File: src/rtl/moving_average_filter.sv
// moving_average_filter
//
// Averages the most recent 2^LOG2_DEPTH unsigned samples and presents the
// floor of the mean on out_data, with a one-cycle dr pulse per result.
//
//   MODE 0 : sliding window. After the window first fills, every accepted
//            sample produces a result.
//   MODE 1 : block average. One result per DEPTH accepted samples. The
//            accumulator and fill count restart after each result.
//
// Ports
//   clk        in   rising-edge clock
//   rst        in   asynchronous active-high reset
//   en         in   sample strobe; in_data is taken on edges where en=1
//   in_data    in   [WIDTH-1:0] unsigned sample
//   flush      in   synchronous clear of the window state; wins over en
//   out_data   out  [WIDTH-1:0] last average, held between results
//   dr         out  one-cycle pulse on the cycle out_data is updated
//   fill_count out  [LOG2_DEPTH:0] valid samples in the current window/block

module moving_average_filter #(
   parameter int unsigned WIDTH      = 8,
   parameter int unsigned LOG2_DEPTH = 2,
   parameter int unsigned MODE       = 0
) (
   input  logic                  clk,
   input  logic                  rst,
   input  logic                  en,
   input  logic [WIDTH-1:0]      in_data,
   input  logic                  flush,
   output logic [WIDTH-1:0]      out_data,
   output logic                  dr,
   output logic [LOG2_DEPTH:0]   fill_count
);

   localparam int unsigned DEPTH = 1 << LOG2_DEPTH;
   localparam int unsigned SUM_W = WIDTH + LOG2_DEPTH;
   localparam int unsigned CNT_W = LOG2_DEPTH + 1;

   localparam logic [LOG2_DEPTH:0] FILL_FULL = CNT_W'(DEPTH);
   localparam logic [LOG2_DEPTH:0] FILL_LAST = CNT_W'(DEPTH - 1);

   // Accumulator is wide enough for DEPTH full-scale samples, so it never wraps.
   logic [SUM_W-1:0]      sum_q, sum_d;
   logic [SUM_W-1:0]      sum_next;
   logic [LOG2_DEPTH:0]   fill_q, fill_d;
   logic [WIDTH-1:0]      out_q, out_d;
   logic                  dr_q, dr_d;

   // Sample leaving the window when a new one is written (always 0 in MODE 1).
   logic [WIDTH-1:0]      oldest;

   // Only accepted, non-flushed samples touch the window state.
   logic                  accept;
   assign accept = en && !flush;

   //------------------------------------------------------------------------
   // Sample buffer and write pointer, built only for the sliding window.
   //------------------------------------------------------------------------
   if (MODE == 0) begin : g_window
      logic [WIDTH-1:0]      buf_q [DEPTH];
      logic [LOG2_DEPTH-1:0] wp_q;

      always_ff @(posedge clk or posedge rst) begin
         if (rst) begin
            wp_q <= '0;
            for (int unsigned i = 0; i < DEPTH; i++) begin
               buf_q[i] <= '0;
            end
         end else if (flush) begin
            // Zeroing the buffer keeps the sum equal to the sum of its entries.
            wp_q <= '0;
            for (int unsigned i = 0; i < DEPTH; i++) begin
               buf_q[i] <= '0;
            end
         end else if (en) begin
            buf_q[wp_q] <= in_data;
            wp_q        <= wp_q + LOG2_DEPTH'(1);
         end
      end

      assign oldest = buf_q[wp_q];
   end else begin : g_block
      assign oldest = '0;
   end

   // Subtracting the evicted entry cannot underflow: it is part of sum_q.
   assign sum_next = sum_q + SUM_W'(in_data) - SUM_W'(oldest);

   //------------------------------------------------------------------------
   // Next-state logic
   //------------------------------------------------------------------------
   always_comb begin
      sum_d  = sum_q;
      fill_d = fill_q;
      out_d  = out_q;
      dr_d   = 1'b0;

      if (flush) begin
         sum_d  = '0;
         fill_d = '0;
      end else if (accept) begin
         if (MODE == 0) begin
            sum_d = sum_next;
            if (fill_q != FILL_FULL) begin
               fill_d = fill_q + CNT_W'(1);
            end
            // Window is full once this sample lands.
            if (fill_q >= FILL_LAST) begin
               out_d = sum_next[SUM_W-1:LOG2_DEPTH];
               dr_d  = 1'b1;
            end
         end else begin
            if (fill_q == FILL_LAST) begin
               out_d  = sum_next[SUM_W-1:LOG2_DEPTH];
               dr_d   = 1'b1;
               sum_d  = '0;
               fill_d = '0;
            end else begin
               sum_d  = sum_next;
               fill_d = fill_q + CNT_W'(1);
            end
         end
      end
   end

   //------------------------------------------------------------------------
   // State registers
   //------------------------------------------------------------------------
   always_ff @(posedge clk or posedge rst) begin
      if (rst) begin
         sum_q  <= '0;
         fill_q <= '0;
         out_q  <= '0;
         dr_q   <= 1'b0;
      end else begin
         sum_q  <= sum_d;
         fill_q <= fill_d;
         out_q  <= out_d;
         dr_q   <= dr_d;
      end
   end

   assign out_data   = out_q;
   assign dr         = dr_q;
   assign fill_count = fill_q;

endmodule

File: config.mk
export PLATFORM = ihp-sg13g2
export DESIGN_NAME = moving_average_filter
export DESIGN_NICKNAME = d
export VERILOG_FILES = /design/src/rtl/moving_average_filter.sv
export SDC_FILE = /design/constraint.sdc
export NUM_CORES = 1
export LEC_CHECK = 0
export BUFFER_PORTS_ARGS = -buffer_cell sg13g2_buf_2
export CAP_MARGIN = 15
export CORE_MARGIN = 20
export CORE_UTILIZATION = 50
export DETAILED_ROUTE_END_ITERATION = 6
export PLACE_DENSITY = 0.66
export SKIP_LAST_GASP = 1
export SYNTH_ARGS = -nofsm -noshare
export SYNTH_HDL_FRONTEND = slang
export SYNTH_SLANG_ARGS = --single-unit
File: constraint.sdc
create_clock -name clk -period 6.2 [get_ports clk]
set_clock_uncertainty 0.2 [all_clocks]
set_input_delay 0.31 -clock clk [delete_from_list [all_inputs] [get_ports clk]]
set_output_delay 0.31 -clock clk [all_outputs]
set_load 0.005 [all_outputs]
== Word-level counts from Yosys, hierarchy flattened ==
Cells that the tools add are included.
W data, S select, Z words.

* Flip-flop bits (word level): 56
* Input port bits: 12
* Output and inout bits: 12
* Word-level logic and storage cells: 45

* Add/sub/neg operators: 4
* $lt $le $gt $ge: 3
* Equality and inequality tests: 1
* Mux-type cells: 18
* Bitwise logic cells: 2
* Reduce and logical (&&, ||, !) cells: 8

{| class="wikitable"
|+ Operators by type and width
! operator !! count
|-
| $mux W32 || 2
|-
| $bwmux W32 || 1
|-
| $mux W8 || 3
|-
| $mux W10 || 2
|-
| $bmux W8 S2 || 1
|-
| $demux W8 S2 || 1
|-
| $add A10 B8 Y10 || 1
|-
| $sub A10 B8 Y10 || 1
|-
| $mux W3 || 3
|-
| $reduce_bool A2 Y1 || 3
|-
| $mux W2 || 2
|-
| $add A3 B1 Y3 const B || 1
|-
| $ge A3 B2 Y1 const B || 1
|-
| $ge A3 B3 Y1 const B || 1
|-
| $lt A3 B1 Y1 const B || 1
|-
| $mux W1 || 3
|-
| $ne A3 B3 Y1 const B || 1
|-
| $not A2 Y3 || 1
|-
| $reduce_and A3 Y1 || 1
|-
| $add A2 B1 Y2 const B || 1
|-
| $logic_and A1 B1 Y1 || 2
|-
| $reduce_and A2 Y1 || 1
|-
| $logic_not A1 Y1 || 1
|-
| $not A1 Y1 || 1
|}

== Logic depth before layout (Yosys ltp) ==
Gate-level depths: netlist of the first run.

* Depth after elaboration: 8
* Gate-level depth with buffers: 16

== Least setup slack after synthesis of the first run ==
No wires, ideal clock.

* Kind: register to register
* Start: register g_window.wp_q[0]
* End: register sum_q[7]
* Library setup time: 125 ps
* Arrival: 2,040 ps
* Data required time: 5,875 ps
* Setup slack: 3,836 ps
* Cell stages (with the launch flop): 17
* Buffers on the path: 5
* Clock period less this slack: 2,364 ps
* Cell sequence: dfrbpq_1 > buf_16 > mux4_1 > buf_8 > or2_1 > a221oi_1 > buf_2 > a221oi_1 > nor4_2 > buf_8 > o21ai_1 > buf_4 > and2_2 > a221oi_1 > a21o_2 > nand3_1 > a21oi_2

* Longest elaborated chain between the ends: 7

{| class="wikitable"
|+ RTL lines
! what !! line !! source
|-
| start: declaration || 62 || <nowiki>logic [LOG2_DEPTH-1:0] wp_q;</nowiki>
|-
| start signal: assignment || 78 || <nowiki>wp_q <= wp_q + LOG2_DEPTH'(1);</nowiki>
|-
| $not A2 Y3 (implied by the code) || 82 || <nowiki>assign oldest = buf_q[wp_q];</nowiki>
|-
| $bmux W8 S2 || 82 ||
|-
| $mux W8 (implied by the code) (2 in a row) || 82 ||
|-
| $sub A10 B8 Y10 || 88 || <nowiki>assign sum_next = sum_q + SUM_W'(in_data) - SUM_W'(oldest);</nowiki>
|-
| $mux W10 || 102 || <nowiki>end else if (accept) begin</nowiki>
|-
| $mux W10 || 99 || <nowiki>if (flush) begin</nowiki>
|-
| end signal: assignment || 137 || <nowiki>sum_q <= sum_d;</nowiki>
|-
| end: declaration || 44 || <nowiki>logic [SUM_W-1:0] sum_q, sum_d;</nowiki>
|}

No other way between the ends. The select of a mux whose other input is x is not followed.
A chain may end at the register's enable or synchronous reset.

== Final worst setup path of the first run ==
Ends and elaborated chain as after synthesis.

==> results of run 1 <==
## flip-flops by register name, summed over array words and instances, names as in the netlist
signal          flops
g_window.wp_q       2
out_data            8
fill_count          3
dr                  1
sum_q              10
g_window.buf_q     32
## cell usage in the layout (no fill, tap or decap)
master,count
a21o_1,3
a21o_2,1
a21oi_1,50
a21oi_2,1
a221oi_1,6
a22oi_1,5
and2_1,9
and2_2,1
and3_1,2
and4_1,2
buf_1,29
buf_2,23
buf_4,9
dfrbpq_1,56
inv_1,11
mux2_1,8
mux4_1,9
nand2_1,88
nand2b_1,9
nand3_1,16
nand3b_1,2
nor2_1,28
nor2_2,1
nor2b_1,17
nor2b_2,1
nor3_1,4
nor4_1,1
nor4_2,2
o21ai_1,14
or2_1,3
or3_1,2
or4_1,3
xnor2_1,23
xor2_1,8
## cell type report
type	count	share of cell area, %
Sequential cell	56	41.0
Multi-Input combinational cell	319	49.9
Clock buffer	9	1.95
Timing Repair Buffer	52	6.27
Inverter	11	0.896
## synth_stat cells, types with 11 or more instances
cell type | n | area (sq um)
dfrbpq_1 | 56 | 2740
o21ai_1 | 14 | 127
a21oi_1 | 50 | 454
nand3_1 | 16 | 145
nor2b_1 | 17 | 154
inv_1 | 11 | 59.9
nor2_1 | 28 | 203
buf_1 | 24 | 174
nand2_1 | 88 | 639
xnor2_1 | 23 | 334
## per-layer routing
layer	up-vias	share of wire (%)
Metal1	1522	-
Metal2	1289	51
Metal3	50	46
Metal4	0	2.8
Metal5	-	0
## critical path: cells and delay by family (launching register included)
kind             cells  cell delay, ps
AO/OA/AOI/OAI        6            1200
AND/OR/NAND/NOR      4             650
flip-flops           1             410
multiplexers         1             400
## metrics by stage
| stage | total power [mW] | instances |
|---|---|---|
| 3_5_place_dp | 0.880 | 438 |
| 3_3_place_gp | 0.873 | 438 |
| 5_1_grt | 1.05 | 447 |
| 4_1_cts | 1.01 | 447 |
| 2_1_floorplan | 0.832 | 422 |
| 6_report | 0.999 | 447 |
## cell families (layout without fill, tap and decap cells)
family	Yosys count	after routing	share of synthesized area (%)
compound gates	80	80	12.1
xor+xnor	31	31	6.90
buf+inv	47	72	6.87
flops	56	56	42.0
mux	17	17	7.48
simple gates	191	191	24.6
## power groups by stage
stage / logic (mW) / registers [mW] / clock network (mW)
after floorplan: 0.255 / 0.577 / 0
after global placement: 0.285 / 0.588 / 0
after detailed placement: 0.291 / 0.589 / 0
after CTS: 0.292 / 0.582 / 0.132
after global routing: 0.322 / 0.586 / 0.144
final: 0.291 / 0.581 / 0.127
## worst min path at each step
stage,cells after the start,startpoint,to
global placement,2,g_window.buf_q[4]$_DFFE_PP0P_,g_window.buf_q[4]$_DFFE_PP0P_
finish,2,flush,sum_q[8]$_DFFE_PP0P_
global route,2,flush,g_window.buf_q[14]$_DFFE_PP0P_
detailed placement,2,g_window.buf_q[10]$_DFFE_PP0P_,g_window.buf_q[10]$_DFFE_PP0P_
CTS,2,flush,g_window.buf_q[14]$_DFFE_PP0P_
floorplan,2,g_window.buf_q[15]$_DFFE_PP0P_,g_window.buf_q[15]$_DFFE_PP0P_
==> impl_metrics.csv, run 1 <==
group,metric,value,unit
sta,finalSetupTns,0,ps
grt,grt_overflow,0,
floorplanning,placementRows,29,
route,wl_metal4,307,um
worst_setup_path,worstPathCellList,"mux4_1 -> or2_1 -> a221oi_1 -> a221oi_1 -> nor4_2 -> a221oi_1 -> and2_2 -> a221oi_1 -> a21o_2 -> nand3_1 -> a21oi_2",
layout,layout-drive-gt1-share,8.72,%
synthesis,ys.flop_type,"dfrbpq_1",
sta,rsz0062_at_grt,"false",
grt,grtUsagemetal3,10.6,%
worst_setup_path,max_stage_delay,410,ps
min_path,hold_path_class,"in2reg",
grt,grt.metal4_usage,0,%
grt,grt_pass1_wl,17.9,mm
grt,metal2_usage,16.2,%
sta,finalHoldViolations,0,
placement,dp_hpwl,8.34,mm
job,maxCapViolCount,0,
worst_setup_path,crit_fanout,8,
power,leakagePower,387,nW
layout,fill_cells,709,
synthesis,synth.distinct_cells,36,
layout,syn2layout_area_growth,2.47,%
grt,grt_pass1_vias,2900,
worst_setup_path,rrSetupSlack,3210,ps
layout,multiInputGateArea,0.00333,sq mm
worst_setup_path,crit_top_cell,"a221oi_1",
sta,max_freq,0.335,GHz
power,powerDensity,149,mW/mm^2
sta,layout_setup_ws,3210,ps
clocking,ctsResizeCount,0,
floorplanning,initial_core_util,52.3,%
worst_setup_path,timing.critical_path.from,"g_window.wp_q[0]$_DFFE_PP0P_",
sta,worst_pin_slew,665,ps
layout,finish.utilization,53.6,%
clocking,cts_sinks,56,
power,sw_frac_of_total,25.1,%
sta,drv_fanout,0,
layout,fin_nets,461,
synthesis,syn_nets,434,
worst_setup_path,worstPathArrival,2890,ps
worst_setup_path,cp-endpoint,"sum_q[7]$_DFFE_PP0P_",
clocking,cts_buffers,9,
sta,drv_slew,0,
clocking,cts_setup_buffers,0,
synthesis,syn_inst,422,
clocking,cts_buffer_depth,2,
grt,grt_usage,6.52,%
sta,slew-limit-headroom,73.5,%
worst_setup_path,r2r-end,"sum_q[7]$_DFFE_PP0P_",
grt,antenna_found_initial,0,
power,power.share.combinational,29.1,%
worst_setup_path,critPathSlowestCell,"dfrbpq_1",
floorplanning,die_w,154,um
layout,n_antenna_cell,0,
synthesis,netlist_area,0.00652,sq mm
sta,fin_crit_sh,48.1,%
power,internal_power,0.748,mW
placement,io_buffers,23,
route,vias,2861,
power,switching_power,0.251,mW
placement,routabilityCongestion,0.474,
layout,ff_latch_area,0.00274,sq mm
grt,top_usage_layer,"Metal2",
synthesis,yosysSeqAreaShare,42.0,%
placement,place_ws,3260,ps
placement,placed_cell_area,0.00656,sq mm
floorplanning,coreArea,0.0125,sq mm
route,wl_metal3,5.03,mm
sta,setup_violations,0,
worst_setup_path,cp-start-kind,"flop",
clocking,cts_root_buf,"buf_4",
route,routed_wl,10.9,mm
power,sequentialPowerShare,58.2,%
floorplanning,die_y,154,um
floorplanning,dieArea,0.0238,sq mm
power,clkPwrFrac,12.7,%
sta,whs,30.6,ps
floorplanning,io_pins,24,
worst_setup_path,end_kind,"flop",
route,first_pass_iters,4,
floorplanning,n_tap_cell,0,
route,wl_metal2,5.58,mm
worst_setup_path,worstReg2RegStart,"g_window.wp_q[0]$_DFFE_PP0P_",
clocking,clk_latency,230,ps
clocking,cts_tree,"built",
layout,stdcell_area,0.00669,sq mm
grt,grt_start_max_net_pins,9,
route,ant_nets,0,
synthesis,ys_ff_latch,56,
route,routedWlPerCell,24.4,um
route,drt_iter0_markers,203,
synthesis,yosysWarnings,1,
clocking,cts_max_level,3,
outcome,status,"completed",
synthesis,synth_area_per_cell,15.5,sq um
route,viasPerCell,6.40,
worst_setup_path,reg2reg_depth,11,
worst_setup_path,crit_type,"reg2reg",
worst_setup_path,cp.required,6110,ps
sta,finalCriticalPeriod,2990,ps
power,vdd_ir_drop_max,4.69,mV
clocking,hold_buffers,0,
clocking,cts.clk_slew.worst_paths,50,ps
route,drc,0,
Note: power is estimated with default switching activity, not from simulation.
==> run 2: changes to the inputs <==
--- a/config.mk
+++ b/config.mk
@@ -10,7 +10,7 @@
 export CORE_MARGIN = 20
 export CORE_UTILIZATION = 50
 export DETAILED_ROUTE_END_ITERATION = 6
-export PLACE_DENSITY = 0.66
+export PLACE_DENSITY = 0.69
 export SKIP_LAST_GASP = 1
 export SYNTH_ARGS = -nofsm -noshare
 export SYNTH_HDL_FRONTEND = slang
==> constraint.sdc (replaced) <==
create_clock -name clk -period 2.54 [get_ports clk]
set_clock_uncertainty 0.2 [all_clocks]
set_input_delay 0.127 -clock clk [delete_from_list [all_inputs] [get_ports clk]]
set_output_delay 0.127 -clock clk [all_outputs]
set_load 0.005 [all_outputs]
==> impl_metrics.csv, run 2 (synthesis results as in run 1) <==
group,metric,value,unit
route,first_pass_iters,4,
route,ant_nets,0,
grt,grt_start_max_net_pins,9,
floorplanning,initial_core_util,52.3,%
floorplanning,coreArea,0.0125,sq mm
min_path,min_path_cells,4,
layout,final_common_cell,"nand2_1",
power,vdd_ir_drop_max,8.20,mV
worst_setup_path,worstReg2RegStart,"g_window.wp_q[0]$_DFFE_PP0P_",
worst_setup_path,rrSetupSlack,50,ps
worst_setup_path,max_stage_delay,270,ps
route,drc,0,
sta,setup_violations,0,
floorplanning,n_tap_cell,0,
worst_setup_path,worstPathArrival,2410,ps
clocking,cts_root_buf,"buf_4",
grt,antenna_found_initial,0,
min_path,min_from,"en",
placement,dp_cells,452,
clocking,cts_tree,"built",
clocking,clk_latency,230,ps
grt,grt_overflow,0,
clocking,cts_max_level,3,
floorplanning,dieArea,0.0238,sq mm
worst_setup_path,cp.required,2450,ps
sta,slew-limit-headroom,83.1,%
route,routed_wl,11.7,mm
worst_setup_path,worstPathCellList,"mux4_1 -> or2_1 -> a221oi_1 -> buf_2 -> o21ai_1 -> nor4_2 -> a221oi_1 -> buf_2 -> buf_2 -> and2_2 -> a221oi_1 -> a21o_2 -> nand3_1 -> a21oi_2",
min_path,hold_path_class,"in2reg",
job,maxCapViolCount,0,
layout,final_cells,486,
worst_setup_path,crit_fanout,4,
floorplanning,io_pins,24,
sta,finalCriticalPeriod,2490,ps
placement,io_buffers,23,
layout,multiInputGateArea,0.00334,sq mm
layout,fin_nets,500,
min_path,min_to,"fill_count[1]$_DFFE_PP0P_",
layout,ff_latch_area,0.00275,sq mm
outcome,status,"completed",
layout,stdcell_area,0.00709,sq mm
sta,finalHoldViolations,0,
worst_setup_path,critPathSlowestCell,"mux4_1",
layout,layout-drive-gt1-share,10.5,%
route,drt_iter0_markers,166,
worst_setup_path,crit_type,"reg2reg",
worst_setup_path,cp-start-kind,"flop",
grt,grt_usage,6.77,%
sta,drv_fanout,0,
floorplanning,placementRows,29,
placement,dp_hpwl,8.72,mm
worst_setup_path,r2r-end,"sum_q[7]$_DFFE_PP0P_",
placement,routabilityCongestion,0.474,
power,leakagePower,368,nW
placement,placed_cell_area,0.00668,sq mm
route,vias,3039,
route,viasPerCell,6.25,
clocking,cts_buffers,9,
floorplanning,die_y,154,um
clocking,cts.clk_slew.worst_paths,50,ps
sta,drv_slew,0,
grt,grt_pass1_vias,3030,
layout,layout_common_cells,"88 x nand2_1, 55 x dfrbpq_1, 51 x buf_1, 50 x a21oi_1, 31 x buf_2",
layout,fill_cells,689,
layout,largest-register,"g_window.buf_q",
grt,grt_pass1_wl,18.8,mm
route,routedWlPerCell,24.0,um
sta,max_freq,0.401,GHz
clocking,cts_buffer_depth,2,
floorplanning,die_w,154,um
layout,n_antenna_cell,0,
sta,fin_crit_sh,98.1,%
sta,rsz0062_at_grt,"true",
layout,largest_register_ff_count,32,
worst_setup_path,reg2reg_depth,14,
sta,worst_pin_slew,424,ps
clocking,cts_sinks,56,
power,powerDensity,360,mW/mm^2
worst_setup_path,end_kind,"flop",
layout,syn2layout_area_growth,8.70,%
[run 2: cell types whose count changed in the layout (fill, tap and decap cells not counted), sizes merged]
| cell | before | now |
|---|---|---|
| buf | 61 | 93 |
| dlygate4sd3 | 0 | 7 |
[run 2: stage by stage]
step / hold WS, ps / setup WS, ps / TNS, ps / util [%] / total power, mW
6_report: 14.6 / 48.7 / 0 / 56.9 / 2.55
5_1_grt: 21.4 / -80.1 / -311 / 56.9 / 2.68
4_1_cts: 1.39 / 0.670 / 0 / 55.8 / 2.50
3_5_place_dp: 89.9 / -45.1 / -98.0 / 53.5 / 2.18
3_3_place_gp: 87.5 / 29.0 / 0 / 53.5 / 2.15
2_1_floorplan: 52.3 / 176 / 0 / - / 2.03
[run 2: per-layer routing]
layer / vias up / wire, um / global-route usage (%)
Metal1: 1604 / - / -
Metal2: 1374 / 6110 / 17.3
Metal3: 61 / 5140 / 10.6
Metal4: 0 / 417 / 0
Metal5: - / 0 / 0
[run 2: how the worst max path moves through the flow]
stage | startpoint | endpoint | slack [ps] | cells after the start
2_1_floorplan | g_window.wp_q[0]$_DFFE_PP0P_ | sum_q[7]$_DFFE_PP0P_ | 180 | 16
3_3_place_gp | g_window.wp_q[0]$_DFFE_PP0P_ | out_data[7]$_DFFE_PP0P_ | 30 | 12
3_5_place_dp | g_window.wp_q[0]$_DFFE_PP0P_ | out_data[7]$_DFFE_PP0P_ | -50 | 12
4_1_cts | g_window.wp_q[0]$_DFFE_PP0P_ | out_data[7]$_DFFE_PP0P_ | 0.7 | 12
5_1_grt | g_window.wp_q[0]$_DFFE_PP0P_ | sum_q[7]$_DFFE_PP0P_ | -80 | 14
6_report | g_window.wp_q[0]$_DFFE_PP0P_ | sum_q[7]$_DFFE_PP0P_ | 50 | 14
[run 2: cell type report]
class,count,share of cell area [%]
inverters,11,0.844
repair buffers,91,11.5
flip-flops and latches,56,38.7
clock buffers,9,1.84
multi-input cells,319,47.1
[run 2: worst max-delay path: cells and delay by family, from the launching register on]
family | cells | cell delay [ps]
AO/OA/AOI/OAI | 6 | 810
buffers and inverters | 3 | 340
flip-flops | 1 | 230
multiplexers | 1 | 270
AND/OR/NAND/NOR | 4 | 520
[run 2: repair_timing]
action                     CTS  global route
hold endpoints to repair    27             0
pin swaps                    1            14
hold buffers                 7             0
gates resized for setup      1             8
setup endpoints to repair    6             8
setup buffers                4            14
[run 2: where the power goes]
group          switching [mW]  internal, mW
clock                   0.184         0.131
combinational           0.407         0.414
sequential             0.0629          1.35
==> run 3: changes to the inputs <==
--- a/config.mk
+++ b/config.mk
@@ -10,7 +10,7 @@
 export CORE_MARGIN = 20
 export CORE_UTILIZATION = 50
 export DETAILED_ROUTE_END_ITERATION = 6
-export PLACE_DENSITY = 0.69
+export PLACE_DENSITY = 0.66
 export SKIP_LAST_GASP = 1
 export SYNTH_ARGS = -nofsm -noshare
 export SYNTH_HDL_FRONTEND = slang
==> constraint.sdc (replaced) <==
create_clock -name clk -period 2.45 [get_ports clk]
set_clock_uncertainty 0.2 [all_clocks]
set_input_delay 0.1225 -clock clk [delete_from_list [all_inputs] [get_ports clk]]
set_output_delay 0.1225 -clock clk [all_outputs]
set_load 0.005 [all_outputs]
==> impl_metrics.csv, run 3 (synthesis results as in run 1) <==
group,metric,value,unit
grt,grt_pass1_wl,18.9,mm
sta,drv_slew,0,
sta,max_freq,0.412,GHz
layout,finish.utilization,56.5,%
job,maxCapViolCount,0,
route,wl_metal2,6.27,mm
power,internal_power,1.93,mW
floorplanning,placementRows,29,
route,ant_nets,0,
route,drc,0,
layout,final_common_cell,"nand2_1",
clocking,cts_buffers,9,
clocking,clk_latency,240,ps
floorplanning,die_w,154,um
route,wl_metal4,221,um
placement,dp_hpwl,8.82,mm
layout,n_antenna_cell,0,
min_path,hold_path_class,"in2reg",
route,routedWlPerCell,24.6,um
worst_setup_path,cp-start-kind,"flop",
worst_setup_path,crit_fanout,4,
clocking,cts_root_buf,"buf_4",
layout,largest_register_ff_count,32,
clocking,cts_tree,"built",
route,drt_iter0_markers,147,
layout,largest-register,"g_window.buf_q",
clocking,cts_buffer_depth,2,
layout,layout-drive-gt1-share,10.3,%
layout,syn2layout_area_growth,7.90,%
outcome,status,"completed",
grt,grt_overflow,0,
power,fin_total_pwr,2.60,mW
clocking,cts_max_level,3,
power,switching_power,0.662,mW
sta,finalHoldViolations,0,
sta,setup_violations,0,
sta,finalCriticalPeriod,2430,ps
power,powerDensity,369,mW/mm^2
clocking,cts_sinks,56,
route,first_pass_iters,4,
layout,multiInputGateArea,0.00334,sq mm
worst_setup_path,cp.required,2380,ps
sta,fin_crit_sh,99.1,%
grt,antenna_found_initial,0,
grt,grt_start_max_net_pins,9,
floorplanning,coreArea,0.0125,sq mm
worst_setup_path,end_kind,"flop",
layout,ff_latch_area,0.00275,sq mm
sta,whs,37.1,ps
worst_setup_path,worstPathArrival,2360,ps
grt,grt_usage,6.84,%
power,leakagePower,372,nW
route,wl_metal3,5.20,mm
power,sequentialPowerShare,56.6,%
route,viasPerCell,6.27,
layout,fin_nets,490,
layout,layout_common_cells,"88 x nand2_1, 55 x dfrbpq_1, 49 x a21oi_1, 42 x buf_1, 28 x nor2_1",
sta,slew-limit-headroom,75.1,%
grt,grt_pass1_vias,3057,
floorplanning,n_tap_cell,0,
clocking,cts.clk_slew.worst_paths,50,ps
sta,drv_fanout,0,
floorplanning,io_pins,24,
placement,routabilityCongestion,0.475,
placement,io_buffers,23,
power,sw_frac_of_total,25.5,%
layout,fill_cells,693,
power,vdd_ir_drop_max,3.91,mV
sta,worst_pin_slew,624,ps
sta,rsz0062_at_grt,"true",
route,routed_wl,11.7,mm
floorplanning,die_y,154,um
route,vias,2984,
worst_setup_path,crit_type,"reg2reg",
power,power.share.combinational,30.9,%
power,clkPwrFrac,12.6,%
floorplanning,dieArea,0.0238,sq mm
floorplanning,initial_core_util,52.3,%
run 3: timing repair:
item | in CTS | in global routing
setup buffers | 3 | 5
gates resized for setup | 1 | 9
pin swaps | 2 | 17
setup endpoints to repair | 6 | 8
hold buffers | 8 | 0
endpoints found under the hold margin | 27 | 0
run 3: routing by layer:
| layer | track usage (%) | share of wire, % |
|---|---|---|
| Metal2 | 16.9 | 54 |
| Metal3 | 11.1 | 44 |
| Metal4 | 0 | 1.9 |
| Metal5 | 0 | 0 |
run 3: cell type report:
type | count | area share [%]
multi-input combinational | 319 | 47.4
sequential | 56 | 39.0
inverter | 11 | 0.851
clock buffer | 9 | 1.86
timing repair buffer | 81 | 10.9
run 3: through the flow:
step | setup WS (ps) | instance area, sq um | cells | setup TNS (ps)
6_report | 22.2 | 7040 | 476 | 0
5_1_grt | -123 | 7040 | 476 | -680
4_1_cts | 0.969 | 6960 | 471 | 0
3_5_place_dp | -63.1 | 6670 | 451 | -211
3_3_place_gp | 3.59 | 6670 | 451 | 0
2_1_floorplan | 85.6 | 6520 | 422 | 0
run 3: power by group through the flow:
| stage | Combinational [mW] | Clock [mW] | Sequential (mW) |
|---|---|---|---|
| 6_report | 0.802 | 0.326 | 1.47 |
| 5_1_grt | 0.883 | 0.364 | 1.48 |
| 4_1_cts | 0.783 | 0.335 | 1.47 |
| 3_5_place_dp | 0.769 | 0 | 1.49 |
| 3_3_place_gp | 0.749 | 0 | 1.48 |
| 2_1_floorplan | 0.645 | 0 | 1.46 |
run 3: critical path, stage by stage, from the launching register on:
cell and delay (ps):
dfrbpq_2 210, mux4_1 250, buf_2 110, buf_8 70, a21oi_2 50, a22oi_1 110
and4_1 200, nor4_2 60, a221oi_1 250, a22oi_1 160, nor4_2 210, mux2_1 230
or4_1 190, nand2_1 40
run 3: worst paths after layout:
| check | cells after the start | start | to | slack [ps] |
|---|---|---|---|---|
| worst min-delay path | 4 | in_data[4] | g_window.buf_q[12]$_DFFE_PP0P_ | 40 |
| worst max-delay path | 13 | g_window.wp_q[0]$_DFFE_PP0P_ | sum_q[9]$_DFFE_PP0P_ | 20 |
| worst min register to register | 2 | g_window.buf_q[6]$_DFFE_PP0P_ | g_window.buf_q[6]$_DFFE_PP0P_ | 100 |
| max in group asynchronous | 5 | rst | g_window.buf_q[24]$_DFFE_PP0P_ | 1440 |
| min in group asynchronous | 2 | rst | g_window.buf_q[6]$_DFFE_PP0P_ | 50 |
| worst max register to register | 13 | g_window.wp_q[0]$_DFFE_PP0P_ | sum_q[9]$_DFFE_PP0P_ | 20 |
